### src/rtl/subtractor_4bit_pkg.sv
// Purpose: shared constants and result-register types for the registered subtractor.
// Latency: n/a (types only).
// Backpressure: n/a. Optional field ovf exists only when SUB_OVF_EN is defined.
package sub_pkg;

   localparam int SUB_WIDTH_DEFAULT = 4;

   // The flag bits of the result register.
   // d sits beside these in the top because its width follows WIDTH.
   typedef struct packed {
      logic bout;
`ifdef SUB_OVF_EN
      logic ovf;
`endif
   } sub_flags_t;

endpackage

### src/rtl/subtractor_4bit_if.sv
// Purpose: operand/result bundle for subtractor_4bit (master drives operands, slave returns results).
// Latency: n/a (wiring only).
// Backpressure: none; in_valid/out_valid are qualifiers only. ovf exists only with SUB_OVF_EN.
interface subtractor_4bit_if #(
   parameter int WIDTH = sub_pkg::SUB_WIDTH_DEFAULT
) ();

   logic             in_valid;
   logic [WIDTH-1:0] a;
   logic [WIDTH-1:0] b;
   logic             bin;
   logic [WIDTH-1:0] d;
   logic             bout;
   logic             out_valid;
`ifdef SUB_OVF_EN
   logic             ovf;
`endif

   modport master (
      output in_valid, a, b, bin,
      input  d, bout, out_valid
`ifdef SUB_OVF_EN
      , input ovf
`endif
   );

   modport slave (
      input  in_valid, a, b, bin,
      output d, bout, out_valid
`ifdef SUB_OVF_EN
      , output ovf
`endif
   );

endinterface

### src/rtl/subtractor_4bit_full_subtractor.sv
// Purpose: one-bit full subtractor cell (d = a - b - bin, bout = borrow out).
// Latency: combinational.
// Backpressure: none.
module full_subtractor (
   input  logic a,
   input  logic b,
   input  logic bin,
   output logic d,
   output logic bout
);

   // Difference bit and borrow toward the next more-significant stage.
   assign d    = a ^ b ^ bin;
   assign bout = (~a & b) | (~(a ^ b) & bin);

endmodule

### src/rtl/subtractor_4bit.sv
// Purpose: registered ripple-borrow subtractor {bout,d} = a - b - bin; ovf port only with SUB_OVF_EN.
// Latency: 1 cycle from in_valid edge to out_valid; results hold while in_valid is low.
// Backpressure: none; one result per cycle, out_valid is a one-cycle qualifier.
module subtractor_4bit
   import sub_pkg::*;
#(
   parameter int WIDTH = SUB_WIDTH_DEFAULT
) (
   input logic              clk,
   input logic              rst_n,
   subtractor_4bit_if.slave bus
);

   // br[i] is the borrow into stage i; br[0] is the external borrow-in.
   logic [WIDTH:0]   br;
   logic [WIDTH-1:0] d_c;

   logic [WIDTH-1:0] d_q;
   sub_flags_t       flg_q;
   logic             vld_q;

   assign br[0] = bus.bin;

   // Ripple chain of one-bit cells, LSB first.
   for (genvar i = 0; i < WIDTH; i++) begin : g_stage
      full_subtractor u_fs (
         .a    (bus.a[i]),
         .b    (bus.b[i]),
         .bin  (br[i]),
         .d    (d_c[i]),
         .bout (br[i+1])
      );
   end

   // Result register: capture on in_valid, otherwise hold; reset wins over in_valid.
   always_ff @(posedge clk) begin
      if (!rst_n) begin
         d_q   <= '0;
         flg_q <= '0;
         vld_q <= 1'b0;
      end else begin
         vld_q <= bus.in_valid;
         if (bus.in_valid) begin
            d_q        <= d_c;
            flg_q.bout <= br[WIDTH];
`ifdef SUB_OVF_EN
            // Signed overflow: borrow into and out of the sign stage disagree.
            flg_q.ovf  <= br[WIDTH] ^ br[WIDTH-1];
`endif
         end
      end
   end

   assign bus.d         = d_q;
   assign bus.bout      = flg_q.bout;
   assign bus.out_valid = vld_q;
`ifdef SUB_OVF_EN
   assign bus.ovf       = flg_q.ovf;
`endif

endmodule

### src/flat_wrapper.sv
// flat-port wrapper written by rule: the top's interface ports become plain ports
module subtractor_4bit_flat import sub_pkg::*;
#(
   parameter int WIDTH = SUB_WIDTH_DEFAULT
)
  (clk, rst_n, bus_in_valid, bus_a, bus_b, bus_bin, bus_d, bus_bout, bus_out_valid);
  subtractor_4bit_if #(.WIDTH(WIDTH)) bus_i ();
  input logic clk;
  input logic rst_n;
  input wire logic [$bits(bus_i.in_valid)-1:0] bus_in_valid;
  input wire logic [$bits(bus_i.a)-1:0] bus_a;
  input wire logic [$bits(bus_i.b)-1:0] bus_b;
  input wire logic [$bits(bus_i.bin)-1:0] bus_bin;
  output wire logic [$bits(bus_i.d)-1:0] bus_d;
  output wire logic [$bits(bus_i.bout)-1:0] bus_bout;
  output wire logic [$bits(bus_i.out_valid)-1:0] bus_out_valid;
  assign bus_i.in_valid = bus_in_valid;
  assign bus_i.a = bus_a;
  assign bus_i.b = bus_b;
  assign bus_i.bin = bus_bin;
  assign bus_d = bus_i.d;
  assign bus_bout = bus_i.bout;
  assign bus_out_valid = bus_i.out_valid;
  subtractor_4bit #(.WIDTH(WIDTH)) u_core (.clk(clk), .rst_n(rst_n), .bus(bus_i));
endmodule
### config.mk
export PLATFORM = ihp-sg13g2
export DESIGN_NAME = subtractor_4bit_flat
export DESIGN_NICKNAME = d
export VERILOG_FILES = /design/src/rtl/subtractor_4bit_pkg.sv /design/src/rtl/subtractor_4bit_if.sv /design/src/rtl/subtractor_4bit_full_subtractor.sv /design/src/rtl/subtractor_4bit.sv /design/src/flat_wrapper.sv
export SDC_FILE = /design/constraint.sdc
export NUM_CORES = 1
export LEC_CHECK = 0
export ABC_AREA = 1
export BUFFER_PORTS_ARGS = -buffer_cell sg13g2_buf_2
export CAP_MARGIN = 20
export CORE_AREA = 35 35 98 101
export DETAILED_ROUTE_END_ITERATION = 10
export DIE_AREA = 0 0 133 136
export HOLD_SLACK_MARGIN = 0.06
export PLACE_DENSITY = 0.41
export SLEW_MARGIN = 20
export SYNTH_ARGS = -nofsm -noshare
export SYNTH_HDL_FRONTEND = slang
export SYNTH_SLANG_ARGS = --single-unit
### constraint.sdc
create_clock -name clk -period 1.1 [get_ports clk]
set_input_delay 0 -clock clk [delete_from_list [all_inputs] [get_ports clk]]
set_output_delay 0 -clock clk [all_outputs]
set_load 0.05 [all_outputs]
==> impl_metrics.prom, run 1 <==
# TYPE chip_impl_metric gauge
chip_impl_metric{name="antenna_found_initial",unit=""} 0
chip_impl_metric{name="fanout_violations",unit=""} 0
chip_impl_metric{name="clk-insertion-delay-late",unit="ns"} 0.14
chip_impl_info{name="worst_path_max_delay_cell",value="sg13g2_dlygate4sd3_1"} 1
chip_impl_metric{name="dp.final_hpwl",unit="um"} 1410
chip_impl_info{name="worstSetupStartpointType",value="input pin"} 1
chip_impl_info{name="synthMostInstantiatedCell",value="sg13g2_nand2_1"} 1
chip_impl_info{name="hold_path_class",value="in -> reg"} 1
chip_impl_metric{name="design_area",unit="um^2"} 922
chip_impl_metric{name="detailroute.via_count",unit=""} 342
chip_impl_metric{name="tap-cell-count",unit=""} 0
chip_impl_metric{name="ios",unit=""} 18
chip_impl_metric{name="max_cap_violations",unit=""} 0
chip_impl_metric{name="timing.final.hold_violations",unit=""} 0
chip_impl_metric{name="netlist_instances",unit=""} 46
chip_impl_metric{name="grt.overflow.total",unit=""} 0
chip_impl_metric{name="postSynthRegisterBits",unit=""} 6
chip_impl_info{name="timing.critical_path.cells",value="dlygate4sd3_1 -> buf_2 -> nand2_1 -> a22oi_1"} 1
chip_impl_metric{name="post-cts-setup-buffers",unit=""} 0
chip_impl_metric{name="cts_repair_resize_count",unit=""} 0
chip_impl_metric{name="syn_avg_cell_area",unit="um^2"} 14.6
chip_impl_metric{name="yosysSeqAreaShare",unit=""} 0.438
chip_impl_metric{name="wl_per_cell",unit="um"} 22.2
chip_impl_metric{name="place_area",unit="um^2"} 862
chip_impl_metric{name="route.antenna.remaining_nets",unit=""} 0
chip_impl_metric{name="drtPass1Iterations",unit=""} 2
chip_impl_metric{name="grt_pass1_vias",unit=""} 381
chip_impl_info{name="crit_path_end_kind",value="flop"} 1
chip_impl_metric{name="multi_input_area",unit="um^2"} 332
chip_impl_info{name="synth_ff_type",value="sg13g2_dfrbpq_1"} 1
chip_impl_metric{name="sequentialPowerShare",unit=""} 0.582
chip_impl_metric{name="dr.first_iter.drc_count",unit=""} 16
chip_impl_metric{name="synthesis.yosys.warnings",unit=""} 1
chip_impl_metric{name="grt_util_all_layers",unit=""} 0.0125
chip_impl_metric{name="peakVddDrop",unit="mV"} 2.30
chip_impl_metric{name="final_count_of_pins_violating_max_slew",unit=""} 0
chip_impl_metric{name="setup-tns-final",unit="ns"} 0
chip_impl_metric{name="row_count",unit=""} 16
chip_impl_metric{name="routed_wl",unit="um"} 1620
chip_impl_metric{name="areaGrowthSynthToFinish",unit="%"} 37.3
chip_impl_metric{name="routed-wl-metal4",unit="um"} 9
chip_impl_metric{name="grt_start_max_net_pins",unit=""} 9
chip_impl_metric{name="power.density_cell_area",unit="nW/um^2"} 601
chip_impl_info{name="post_synth_main_area_contributors",value="sg13g2_dfrbpq_1 (44%), sg13g2_xnor2_1 (8.7%), sg13g2_nand2_1 (7.6%), sg13g2_nand2_2 (6.5%), sg13g2_a22oi_1 (4.8%)"} 1
chip_impl_metric{name="worst-endpoint-required",unit="ns"} 1.12
chip_impl_metric{name="critical_path_peak_fanout",unit=""} 8
chip_impl_metric{name="layout_setup_ws",unit="ns"} 0.410
chip_impl_metric{name="timing_worst_slew_pin_value",unit="ns"} 0.133
chip_impl_metric{name="clock-sinks",unit=""} 6
chip_impl_metric{name="drcViolationCount",unit=""} 0
chip_impl_metric{name="die_width",unit="um"} 133
chip_impl_metric{name="synth.cell_area",unit="um^2"} 671
chip_impl_info{name="post_synth_most_frequent_cells",value="sg13g2_nand2_1 (7), sg13g2_dfrbpq_1 (6), sg13g2_inv_1 (5), sg13g2_nand2_2 (4), sg13g2_xnor2_1 (4)"} 1
chip_impl_metric{name="synthDistinctLibCells",unit=""} 16
chip_impl_metric{name="cts_max_level",unit=""} 1
chip_impl_metric{name="finalWeightedCongestion",unit=""} 0.489
chip_impl_metric{name="dpl_worst_slack",unit="ns"} 0.325
chip_impl_info{name="timing_worst_setup_path_type",value="in -> reg"} 1
chip_impl_info{name="grt_setup_unrepaired",value="no"} 1
chip_impl_metric{name="grt_pass1_wl",unit="um"} 2270
chip_impl_metric{name="floorplan.core_area",unit="um^2"} 3800
chip_impl_metric{name="whs",unit="ns"} 0.0791
chip_impl_metric{name="power_frac_comb",unit=""} 0.233
chip_impl_metric{name="wl_metal3",unit="um"} 934
chip_impl_metric{name="net_switching_share_of_the_total_power",unit=""} 0.238
chip_impl_info{name="post-synth-top-area-cell",value="sg13g2_dfrbpq_1"} 1
chip_impl_metric{name="die_area",unit="um^2"} 18100
chip_impl_metric{name="power_switching",unit="W"} 0.000132
chip_impl_metric{name="metal2_wirelength",unit="um"} 678
chip_impl_metric{name="clk_pin_slew_worst_paths",unit="ns"} 0.04
chip_impl_metric{name="max-slew-margin-rel",unit=""} 0.947
chip_impl_metric{name="power.leakage",unit="nW"} 183
chip_impl_metric{name="period_share",unit=""} 0.627
chip_impl_metric{name="achievable-frequency",unit="GHz"} 1.45
chip_impl_metric{name="crit_arrival",unit="ns"} 0.71
chip_impl_metric{name="portBuffers",unit=""} 17
chip_impl_info{name="outcome",value="complete, no violations"} 1
chip_impl_metric{name="footprint_of_the_flip_flops_and_latches",unit="um^2"} 294
chip_impl_metric{name="clock_power_share",unit=""} 0.185
chip_impl_metric{name="die_height",unit="um"} 136
chip_impl_metric{name="design.final.nets",unit=""} 87
chip_impl_metric{name="initial_core_util",unit=""} 0.177
chip_impl_metric{name="via_per_inst",unit=""} 4.68
chip_impl_metric{name="yosysTopAreaCellShare",unit=""} 0.438
chip_impl_metric{name="clk_path_buf_depth",unit=""} 2
chip_impl_metric{name="layout-drive-gt1-share",unit=""} 0.356
chip_impl_metric{name="min_period",unit="ns"} 0.690
chip_impl_metric{name="tritoncts.num_buffers",unit=""} 3
chip_impl_info{name="cts-root-buf",value="sg13g2_buf_2"} 1
chip_impl_metric{name="internal_power",unit="W"} 0.000422
chip_impl_metric{name="number_of_setup_violations_in_the_final_report",unit=""} 0
chip_impl_metric{name="critical_path.max_stage_delay",unit="ns"} 0.35
chip_impl_metric{name="n_antenna_cell",unit=""} 0
chip_impl_metric{name="timing.clock.skew",unit="ns"} 0
chip_impl_metric{name="filler_cell_count_in_the_final_layout",unit=""} 277
chip_impl_info{name="cts_tree",value="built"} 1
-- registers in the layout, summed over array words and instances, names as in the netlist --
signal	cells
u_core.bus.d	4
u_core.bus.bout	1
u_core.bus.out_valid	1
-- path summary, 6_finish.rpt --
| kind | end | from | slack (ns) | cells after the start |
|---|---|---|---|---|
| min reg2reg | u_core.bus.d[2] | u_core.bus.d[2] | 0.31 | 2 |
| max | u_core.bus.d[2] | bus_in_valid | 0.41 | 4 |
| min | u_core.bus.d[0] | bus_bin | 0.08 | 3 |
| max reg2reg | u_core.bus.d[3] | u_core.bus.d[3] | 0.62 | 3 |
-- stage by stage --
step            util  cells  total power (W)
6_report       0.242     73         0.000554
5_1_grt        0.242     73         0.000581
4_1_cts        0.242     73         0.000562
3_5_place_dp   0.227     68         0.000453
3_3_place_gp   0.227     68         0.000452
2_1_floorplan      -     51         0.000408
-- critical path, delay by kind of cell --
kind | cells | cell delay (ns)
buf+inv | 2 | 0.47
simple gates | 1 | 0.14
compound gates | 1 | 0.10
-- kinds of logic after synthesis --
kind of cell,synth area share
flip-flops,0.438
other,0.0108
XOR/XNOR,0.130
buffers and inverters,0.0568
AO/OA/AOI/OAI,0.103
AND/OR/NAND/NOR,0.262
-- power groups by stage --
stage | Sequential, W | Combinational [W] | Clock, W
3_5_place_dp | 0.000326 | 0.000127 | 0
3_3_place_gp | 0.000326 | 0.000127 | 0
4_1_cts | 0.000323 | 0.000132 | 0.000107
5_1_grt | 0.000323 | 0.000141 | 0.000117
2_1_floorplan | 0.000358 | 0.0000501 | 0
6_report | 0.000323 | 0.000129 | 0.000103
-- layer usage --
| metal | GRT usage | part of all wire |
|---|---|---|
| Metal5 | 0 | 0 |
| Metal4 | 0 | 0.0055 |
| Metal3 | 0.0256 | 0.58 |
| Metal2 | 0.0238 | 0.42 |
-- cells in the final DEF (no fill, tap or decap), types with 2 or more instances in the layout --
master,count
sg13g2_buf_2,20
sg13g2_nand2_1,7
sg13g2_dfrbpq_1,6
sg13g2_tiehi,6
sg13g2_inv_1,5
sg13g2_xnor2_1,4
sg13g2_nand2_2,4
sg13g2_nand2b_1,3
sg13g2_nor2b_1,3
sg13g2_a22oi_1,3
sg13g2_o21ai_1,2
sg13g2_a21oi_1,2
sg13g2_xor2_1,2
sg13g2_dlygate4sd3_1,2
-- timing repair --
action | 4_1_cts | 5_1_grt
hold buffers | 2 | 0
setup endpoints to repair | 0 | 0
hold endpoints to repair | 2 | 0
-- layout make-up --
class	count	area share
multi-input cells	33	0.360
flip-flops and latches	6	0.319
repair buffers	19	0.203
tie cells	6	0.0472
inverters	6	0.0413
clock buffers	3	0.0295
Note: power is estimated with default switching activity, not from simulation.
==> inputs of run 2 (changes only) <==
Clock period 1.1 ns to 0.8 ns, I/O delays scaled along.
==> run 2 against run 1 <==
Effect of this change:
- utilization fell by 0.67 points
- register-to-register slack worse by 0.30 ns
- clock skew unchanged
- critical path type unchanged
- largest cell class unchanged
==> impl_metrics.prom, run 2 (same netlist as run 1, synthesis figures left out) <==
# TYPE chip_impl_metric gauge
chip_impl_metric{name="power_frac_comb",unit=""} 0.228
chip_impl_metric{name="clock_power_share",unit=""} 0.186
chip_impl_info{name="worst_path_max_delay_cell",value="sg13g2_o21ai_1"} 1
chip_impl_metric{name="areaGrowthSynthToFinish",unit="%"} 33.5
chip_impl_metric{name="setup-tns-final",unit="ns"} 0
chip_impl_metric{name="ff2ff_setup_slack",unit="ns"} 0.32
chip_impl_metric{name="fanout_violations",unit=""} 0
chip_impl_metric{name="antenna_found_initial",unit=""} 0
chip_impl_metric{name="number_of_setup_violations_in_the_final_report",unit=""} 0
chip_impl_metric{name="cp.buffers_inverters",unit=""} 2
chip_impl_metric{name="place_area",unit="um^2"} 869
chip_impl_info{name="cts_tree",value="built"} 1
chip_impl_metric{name="peakVddDrop",unit="mV"} 3.74
chip_impl_info{name="layout.cells.most_common_list",value="sg13g2_buf_2 (20), sg13g2_nand2_1 (7), sg13g2_dfrbpq_1 (6), sg13g2_tiehi (6), sg13g2_inv_1 (5)"} 1
chip_impl_metric{name="die_height",unit="um"} 136
chip_impl_metric{name="design_area",unit="um^2"} 896
chip_impl_info{name="cts-root-buf",value="sg13g2_buf_2"} 1
chip_impl_metric{name="drcViolationCount",unit=""} 0
chip_impl_metric{name="internal_power",unit="W"} 0.000576
chip_impl_metric{name="wl_per_cell",unit="um"} 22.3
chip_impl_metric{name="clk-insertion-delay-late",unit="ns"} 0.14
chip_impl_info{name="critPathTopFamily",value="simple AND/OR/NAND/NOR gates"} 1
chip_impl_metric{name="dr.first_iter.drc_count",unit=""} 10
chip_impl_metric{name="tritoncts.num_buffers",unit=""} 3
chip_impl_metric{name="post-cts-setup-buffers",unit=""} 0
chip_impl_metric{name="timing.clock.skew",unit="ns"} 0
chip_impl_metric{name="max-slew-margin-rel",unit=""} 0.946
chip_impl_metric{name="grt_start_max_net_pins",unit=""} 9
chip_impl_metric{name="critical_path.max_stage_delay",unit="ns"} 0.11
chip_impl_metric{name="finalWeightedCongestion",unit=""} 0.488
chip_impl_info{name="most_common_library_cell_in_the_layout_ignoring_fill_and_taps",value="sg13g2_buf_2"} 1
chip_impl_metric{name="grt_util_all_layers",unit=""} 0.0128
chip_impl_metric{name="net_switching_share_of_the_total_power",unit=""} 0.238
chip_impl_metric{name="clk_pin_slew_worst_paths",unit="ns"} 0.04
chip_impl_metric{name="initial_core_util",unit=""} 0.177
chip_impl_info{name="hold_path_class",value="in -> reg"} 1
chip_impl_info{name="reg2reg_to",value="u_core.bus.d[3]"} 1
chip_impl_metric{name="critical_path_peak_fanout",unit=""} 2
chip_impl_metric{name="die_width",unit="um"} 133
chip_impl_metric{name="cell_count_of_the_worst_reg_to_reg_path",unit=""} 3
chip_impl_metric{name="die_area",unit="um^2"} 18100
chip_impl_info{name="timing.rr.start",value="u_core.bus.d[3]"} 1
chip_impl_metric{name="achievable-frequency",unit="GHz"} 1.70
chip_impl_info{name="worstSetupStartpointType",value="input pin"} 1
chip_impl_metric{name="routed_wl",unit="um"} 1610
chip_impl_metric{name="grt_pass1_vias",unit=""} 357
chip_impl_info{name="outcome",value="complete, no violations"} 1
chip_impl_metric{name="worst-endpoint-required",unit="ns"} 0.83
chip_impl_metric{name="crit_arrival",unit="ns"} 0.62
chip_impl_metric{name="final_count_of_pins_violating_max_slew",unit=""} 0
chip_impl_metric{name="clk_path_buf_depth",unit=""} 2
chip_impl_metric{name="timing_worst_slew_pin_value",unit="ns"} 0.135
chip_impl_metric{name="grt_pass1_wl",unit="um"} 2250
chip_impl_info{name="timing_worst_setup_path_type",value="in -> reg"} 1
chip_impl_metric{name="tap-cell-count",unit=""} 0
chip_impl_metric{name="layout-drive-gt1-share",unit=""} 0.361
chip_impl_metric{name="ios",unit=""} 18
chip_impl_metric{name="power.leakage",unit="nW"} 184
chip_impl_metric{name="worstHoldPathCells",unit=""} 2
chip_impl_metric{name="min_period",unit="ns"} 0.589
chip_impl_metric{name="n_antenna_cell",unit=""} 0
chip_impl_metric{name="power_switching",unit="W"} 0.000180
chip_impl_info{name="min_from",value="bus_in_valid"} 1
chip_impl_info{name="min_delay_endpoint",value="u_core.bus.d[0]"} 1
chip_impl_info{name="crit_path_end_kind",value="flop"} 1
chip_impl_metric{name="dp.final_hpwl",unit="um"} 1380
chip_impl_metric{name="clock-sinks",unit=""} 6
chip_impl_metric{name="largest_reg_flops",unit=""} 4
chip_impl_metric{name="grt.overflow.total",unit=""} 0
chip_impl_metric{name="drtPass1Iterations",unit=""} 4
chip_impl_metric{name="timing.final.hold_violations",unit=""} 0
chip_impl_metric{name="cts_repair_resize_count",unit=""} 0
chip_impl_metric{name="detailroute.via_count",unit=""} 328
chip_impl_metric{name="cts.hold.buffers_added",unit=""} 0
chip_impl_metric{name="floorplan.core_area",unit="um^2"} 3800
chip_impl_metric{name="portBuffers",unit=""} 17
chip_impl_metric{name="power.density_cell_area",unit="nW/um^2"} 844
chip_impl_info{name="timing.critical_path.cells",value="buf_2 -> inv_4 -> nor2_2 -> o21ai_1 -> nand2_1 -> nand2_2 -> nand2_2 -> nand2_2 -> nand2_2 -> nand2_1 -> nor2b_1 -> nor2b_1"} 1
chip_impl_info{name="crit_top_cell",value="sg13g2_nand2_2"} 1
chip_impl_metric{name="via_per_inst",unit=""} 4.56
chip_impl_metric{name="sequentialPowerShare",unit=""} 0.586
chip_impl_metric{name="period_share",unit=""} 0.737
chip_impl_metric{name="row_count",unit=""} 16
chip_impl_info{name="grt_setup_unrepaired",value="no"} 1
chip_impl_metric{name="cts_max_level",unit=""} 1
chip_impl_metric{name="design.final.nets",unit=""} 86
chip_impl_metric{name="route.antenna.remaining_nets",unit=""} 0
chip_impl_metric{name="max_cap_violations",unit=""} 0
-- run 2: changes by cell type in the layout (fill, tap and decap cells not counted), sizes merged --
cell / previous run / this run
buf: 20 / 21
dlygate4sd3: 2 / 0
-- run 2: metal layers --
metal	wire length, um	GRT usage	vias to the layer above
Metal4	0	0	0
Metal1	-	-	194
Metal2	670	0.0246	134
Metal3	935	0.0262	0
Metal5	0	0	-
-- run 2: layout make-up --
cell class | count | area, um^2
inverters | 6 | 38.1
tie cells | 6 | 43.5
fillers | 277 | 2910
repair buffers | 18 | 161
clock buffers | 3 | 27.2
multi-input cells | 33 | 332
flip-flops and latches | 6 | 294
-- run 2: power by group through the flow --
stage / logic [W] / clock network [W] / registers, W
finish: 0.000173 / 0.000141 / 0.000443
global route: 0.000188 / 0.000159 / 0.000446
CTS: 0.000177 / 0.000147 / 0.000444
detailed placement: 0.000176 / 0 / 0.000448
global placement: 0.000176 / 0 / 0.000448
floorplan: 0.0000689 / 0 / 0.000492
-- run 2: metrics by stage --
stage	setup slack, ns	hold slack, ns	util	std cells	power [W]
final	0.211	0.0604	0.236	72	0.000757
after global routing	0.131	0.0608	0.236	72	0.000793
after CTS	0.202	0.0613	0.236	72	0.000767
after detailed placement	0.0500	0.218	0.229	69	0.000624
after global placement	0.0589	0.215	0.229	69	0.000623
after floorplan	0.171	0.0737	-	51	0.000561
-- run 2: worst max-delay path by stage --
stage | from | depth (start not counted) | end | slack, ns
floorplan | bus_a[0] | 11 | u_core.bus.d[3] | 0.17
global placement | bus_a[0] | 12 | u_core.bus.d[3] | 0.06
detailed placement | bus_a[0] | 12 | u_core.bus.d[3] | 0.05
CTS | bus_a[0] | 12 | u_core.bus.d[3] | 0.20
global route | bus_a[0] | 12 | u_core.bus.d[3] | 0.13
finish | bus_a[0] | 12 | u_core.bus.d[3] | 0.21
==> inputs of run 3 (changes only) <==
Settings changed: ABC_AREA 1 to 0, PLACE_DENSITY 0.41 to 0.42.
==> run 3 against run 2 <==
Effect of this change:
- via count grew 16%
- largest cell class unchanged
- utilization grew 3.9 points
- critical path type unchanged
- non-clock buffer count grew 12
- register-to-register slack lost 0.04 ns
- synthesized area grew 7.6%
- wire length grew 11%
- combinational power grew 8%
- flip-flop and latch count is the same
- setup slack lost 0.14 ns
==> impl_metrics.prom, run 3 <==
# TYPE chip_impl_metric gauge
chip_impl_info{name="outcome",value="complete, no violations"} 1
chip_impl_metric{name="min_period",unit="ns"} 0.725
chip_impl_metric{name="postSynthRegisterBits",unit=""} 6
chip_impl_info{name="worst_path_max_delay_cell",value="sg13g2_a221oi_1"} 1
chip_impl_metric{name="die_width",unit="um"} 133
chip_impl_info{name="post_synth_main_area_contributors",value="sg13g2_dfrbpq_1 (41%), sg13g2_xnor2_1 (10%), sg13g2_o21ai_1 (6.3%), sg13g2_mux2_1 (5.0%), sg13g2_inv_1 (3.8%)"} 1
chip_impl_metric{name="timing_worst_slew_pin_value",unit="ns"} 0.225
chip_impl_info{name="cts_tree",value="built"} 1
chip_impl_metric{name="tritoncts.num_buffers",unit=""} 3
chip_impl_metric{name="routed_wl",unit="um"} 1790
chip_impl_metric{name="portBuffers",unit=""} 17
chip_impl_metric{name="worstHoldPathCells",unit=""} 3
chip_impl_metric{name="ios",unit=""} 18
chip_impl_metric{name="ff2ff_setup_slack",unit="ns"} 0.28
chip_impl_metric{name="cell_count_of_the_worst_reg_to_reg_path",unit=""} 3
chip_impl_metric{name="power.leakage",unit="nW"} 175
chip_impl_metric{name="period_share",unit=""} 0.906
chip_impl_metric{name="clock-sinks",unit=""} 6
chip_impl_metric{name="number_of_setup_violations_in_the_final_report",unit=""} 0
chip_impl_metric{name="power.density_cell_area",unit="nW/um^2"} 734
chip_impl_metric{name="via_per_inst",unit=""} 4.48
chip_impl_metric{name="netlist_instances",unit=""} 48
chip_impl_metric{name="grt_pass1_vias",unit=""} 433
chip_impl_metric{name="design.final.nets",unit=""} 99
chip_impl_info{name="synthMostInstantiatedCell",value="sg13g2_dfrbpq_1"} 1
chip_impl_info{name="critPathTopFamily",value="compound AO/OA/AOI/OAI gates"} 1
chip_impl_metric{name="clk_pin_slew_worst_paths",unit="ns"} 0.04
chip_impl_metric{name="worst-endpoint-required",unit="ns"} 0.83
chip_impl_info{name="layout.cells.most_common_list",value="sg13g2_buf_2 (20), sg13g2_buf_1 (11), sg13g2_dfrbpq_1 (6), sg13g2_tiehi (6)"} 1
chip_impl_metric{name="post-place-cells",unit=""} 80
chip_impl_metric{name="synth.cell_area",unit="um^2"} 722
chip_impl_info{name="worstSetupStartpointType",value="input pin"} 1
chip_impl_info{name="reg2reg_to",value="u_core.bus.d[3]"} 1
chip_impl_metric{name="yosysTopAreaCellShare",unit=""} 0.407
chip_impl_metric{name="timing.final.hold_violations",unit=""} 0
chip_impl_metric{name="post-cts-setup-buffers",unit=""} 0
chip_impl_metric{name="layout-drive-gt1-share",unit=""} 0.235
chip_impl_metric{name="peakVddDrop",unit="mV"} 3.05
chip_impl_metric{name="grt_pass1_wl",unit="um"} 2690
chip_impl_metric{name="n_antenna_cell",unit=""} 0
chip_impl_metric{name="synthDistinctLibCells",unit=""} 21
chip_impl_metric{name="max_cap_violations",unit=""} 0
chip_impl_metric{name="drcViolationCount",unit=""} 0
chip_impl_metric{name="max-slew-margin-rel",unit=""} 0.910
chip_impl_metric{name="fanout_violations",unit=""} 0
chip_impl_metric{name="clk-insertion-delay-late",unit="ns"} 0.14
chip_impl_metric{name="grt.overflow.total",unit=""} 0
chip_impl_metric{name="areaGrowthSynthToFinish",unit="%"} 44.7
chip_impl_metric{name="grt_util_all_layers",unit=""} 0.0145
chip_impl_metric{name="finalWeightedCongestion",unit=""} 0.489
chip_impl_metric{name="die_area",unit="um^2"} 18100
chip_impl_info{name="timing.rr.start",value="u_core.bus.d[3]"} 1
chip_impl_metric{name="initial_core_util",unit=""} 0.190
chip_impl_metric{name="clk_path_buf_depth",unit=""} 2
chip_impl_metric{name="row_count",unit=""} 16
chip_impl_metric{name="antenna_found_initial",unit=""} 0
chip_impl_metric{name="dr.first_iter.drc_count",unit=""} 10
chip_impl_metric{name="final_count_of_pins_violating_max_slew",unit=""} 0
chip_impl_metric{name="die_height",unit="um"} 136
chip_impl_metric{name="syn_avg_cell_area",unit="um^2"} 15.0
chip_impl_metric{name="cts_repair_resize_count",unit=""} 0
chip_impl_metric{name="detailroute.via_count",unit=""} 381
chip_impl_metric{name="critical_path_peak_fanout",unit=""} 3
chip_impl_info{name="post-synth-top-area-cell",value="sg13g2_dfrbpq_1"} 1
chip_impl_metric{name="cts_max_level",unit=""} 1
chip_impl_metric{name="achievable-frequency",unit="GHz"} 1.38
chip_impl_metric{name="crit_arrival",unit="ns"} 0.76
chip_impl_info{name="min_from",value="bus_in_valid"} 1
chip_impl_metric{name="synthesis.yosys.warnings",unit=""} 1
chip_impl_info{name="timing_worst_setup_path_type",value="in -> reg"} 1
chip_impl_metric{name="yosysSeqAreaShare",unit=""} 0.407
chip_impl_metric{name="drtPass1Iterations",unit=""} 3
chip_impl_metric{name="cp.buffers_inverters",unit=""} 1
chip_impl_info{name="grt_setup_unrepaired",value="no"} 1
chip_impl_info{name="timing.critical_path.cells",value="buf_2 -> or2_1 -> a221oi_1 -> o21ai_1 -> and3_1 -> or3_1"} 1
chip_impl_metric{name="cts.hold.buffers_added",unit=""} 2
chip_impl_info{name="synth_ff_type",value="sg13g2_dfrbpq_1"} 1
chip_impl_metric{name="whs",unit="ns"} 0.0753
chip_impl_info{name="cts-root-buf",value="sg13g2_buf_2"} 1
chip_impl_info{name="hold_path_class",value="in -> reg"} 1
chip_impl_info{name="crit_path_end_kind",value="flop"} 1
chip_impl_metric{name="critical_path.max_stage_delay",unit="ns"} 0.21
chip_impl_metric{name="wl_per_cell",unit="um"} 21.0
chip_impl_info{name="post_synth_most_frequent_cells",value="sg13g2_dfrbpq_1 (6), sg13g2_inv_1 (5), sg13g2_o21ai_1 (5), sg13g2_xnor2_1 (5)"} 1
chip_impl_metric{name="largest_reg_flops",unit=""} 4
chip_impl_info{name="most_common_library_cell_in_the_layout_ignoring_fill_and_taps",value="sg13g2_buf_2"} 1
chip_impl_metric{name="route.antenna.remaining_nets",unit=""} 0
chip_impl_metric{name="floorplan.core_area",unit="um^2"} 3800
chip_impl_metric{name="tap-cell-count",unit=""} 0
chip_impl_metric{name="grt_start_max_net_pins",unit=""} 7
chip_impl_metric{name="layoutNonFillerInstCount",unit=""} 85
chip_impl_info{name="min_delay_endpoint",value="u_core.bus.d[1]"} 1
chip_impl_metric{name="timing.clock.skew",unit="ns"} 0
[run 3: where the power goes]
part / switching [W] / internal [W]
sequential: 0.00000667 / 0.000436
combinational: 0.000102 / 0.0000844
clock: 0.0000651 / 0.0000735
[run 3: worst max path at each step]
stage / start / end / slack [ns] / depth (start not counted)
3_3_place_gp: bus_bin / u_core.bus.d[3] / -0.05 / 6
2_1_floorplan: bus_b[0] / u_core.bus.d[3] / 0.03 / 5
5_1_grt: bus_b[0] / u_core.bus.bout / 0.02 / 8
6_report: bus_bin / u_core.bus.d[3] / 0.08 / 6
3_5_place_dp: bus_bin / u_core.bus.d[3] / -0.09 / 6
4_1_cts: bus_bin / u_core.bus.d[3] / 0.07 / 6
[run 3: cells by family after synthesis]
logic type,synth area share
XOR/XNOR,0.121
buffers and inverters,0.0477
AND/OR/NAND/NOR,0.226
other,0.0101
multiplexers,0.0503
AO/OA/AOI/OAI,0.138
flip-flops,0.407
[run 3: layout make-up]
| cell class | count | area [um^2] |
|---|---|---|
| flip-flops and latches | 6 | 294 |
| tie cells | 6 | 43.5 |
| fillers | 281 | 2760 |
| repair buffers | 30 | 267 |
| clock buffers | 3 | 27.2 |
| inverters | 5 | 27.2 |
| multi-input cells | 35 | 386 |
[run 3: layer usage]
layer	wire length, um	track usage	part of all wire
Metal3	924	0.0281	0.52
Metal2	854	0.0299	0.48
Metal5	0	0	0
Metal4	5	0	0.0028
[run 3: through the flow]
stage	utilization	total power (W)	instance area (um^2)	worst slack, ns	TNS [ns]
floorplan	-	0.000561	758	0.0316	0
global placement	0.259	0.000633	985	-0.0534	-0.0849
detailed placement	0.259	0.000632	985	-0.0854	-0.138
CTS	0.275	0.000780	1050	0.0744	0
global route	0.275	0.000808	1050	0.0184	0
finish	0.275	0.000767	1050	0.0752	0
[run 3: tightest hold or removal path, stage by stage]
cell and delay (ns):
sg13g2_buf_2 0.06, sg13g2_mux2_1 0.10, sg13g2_nor2b_1 0.03
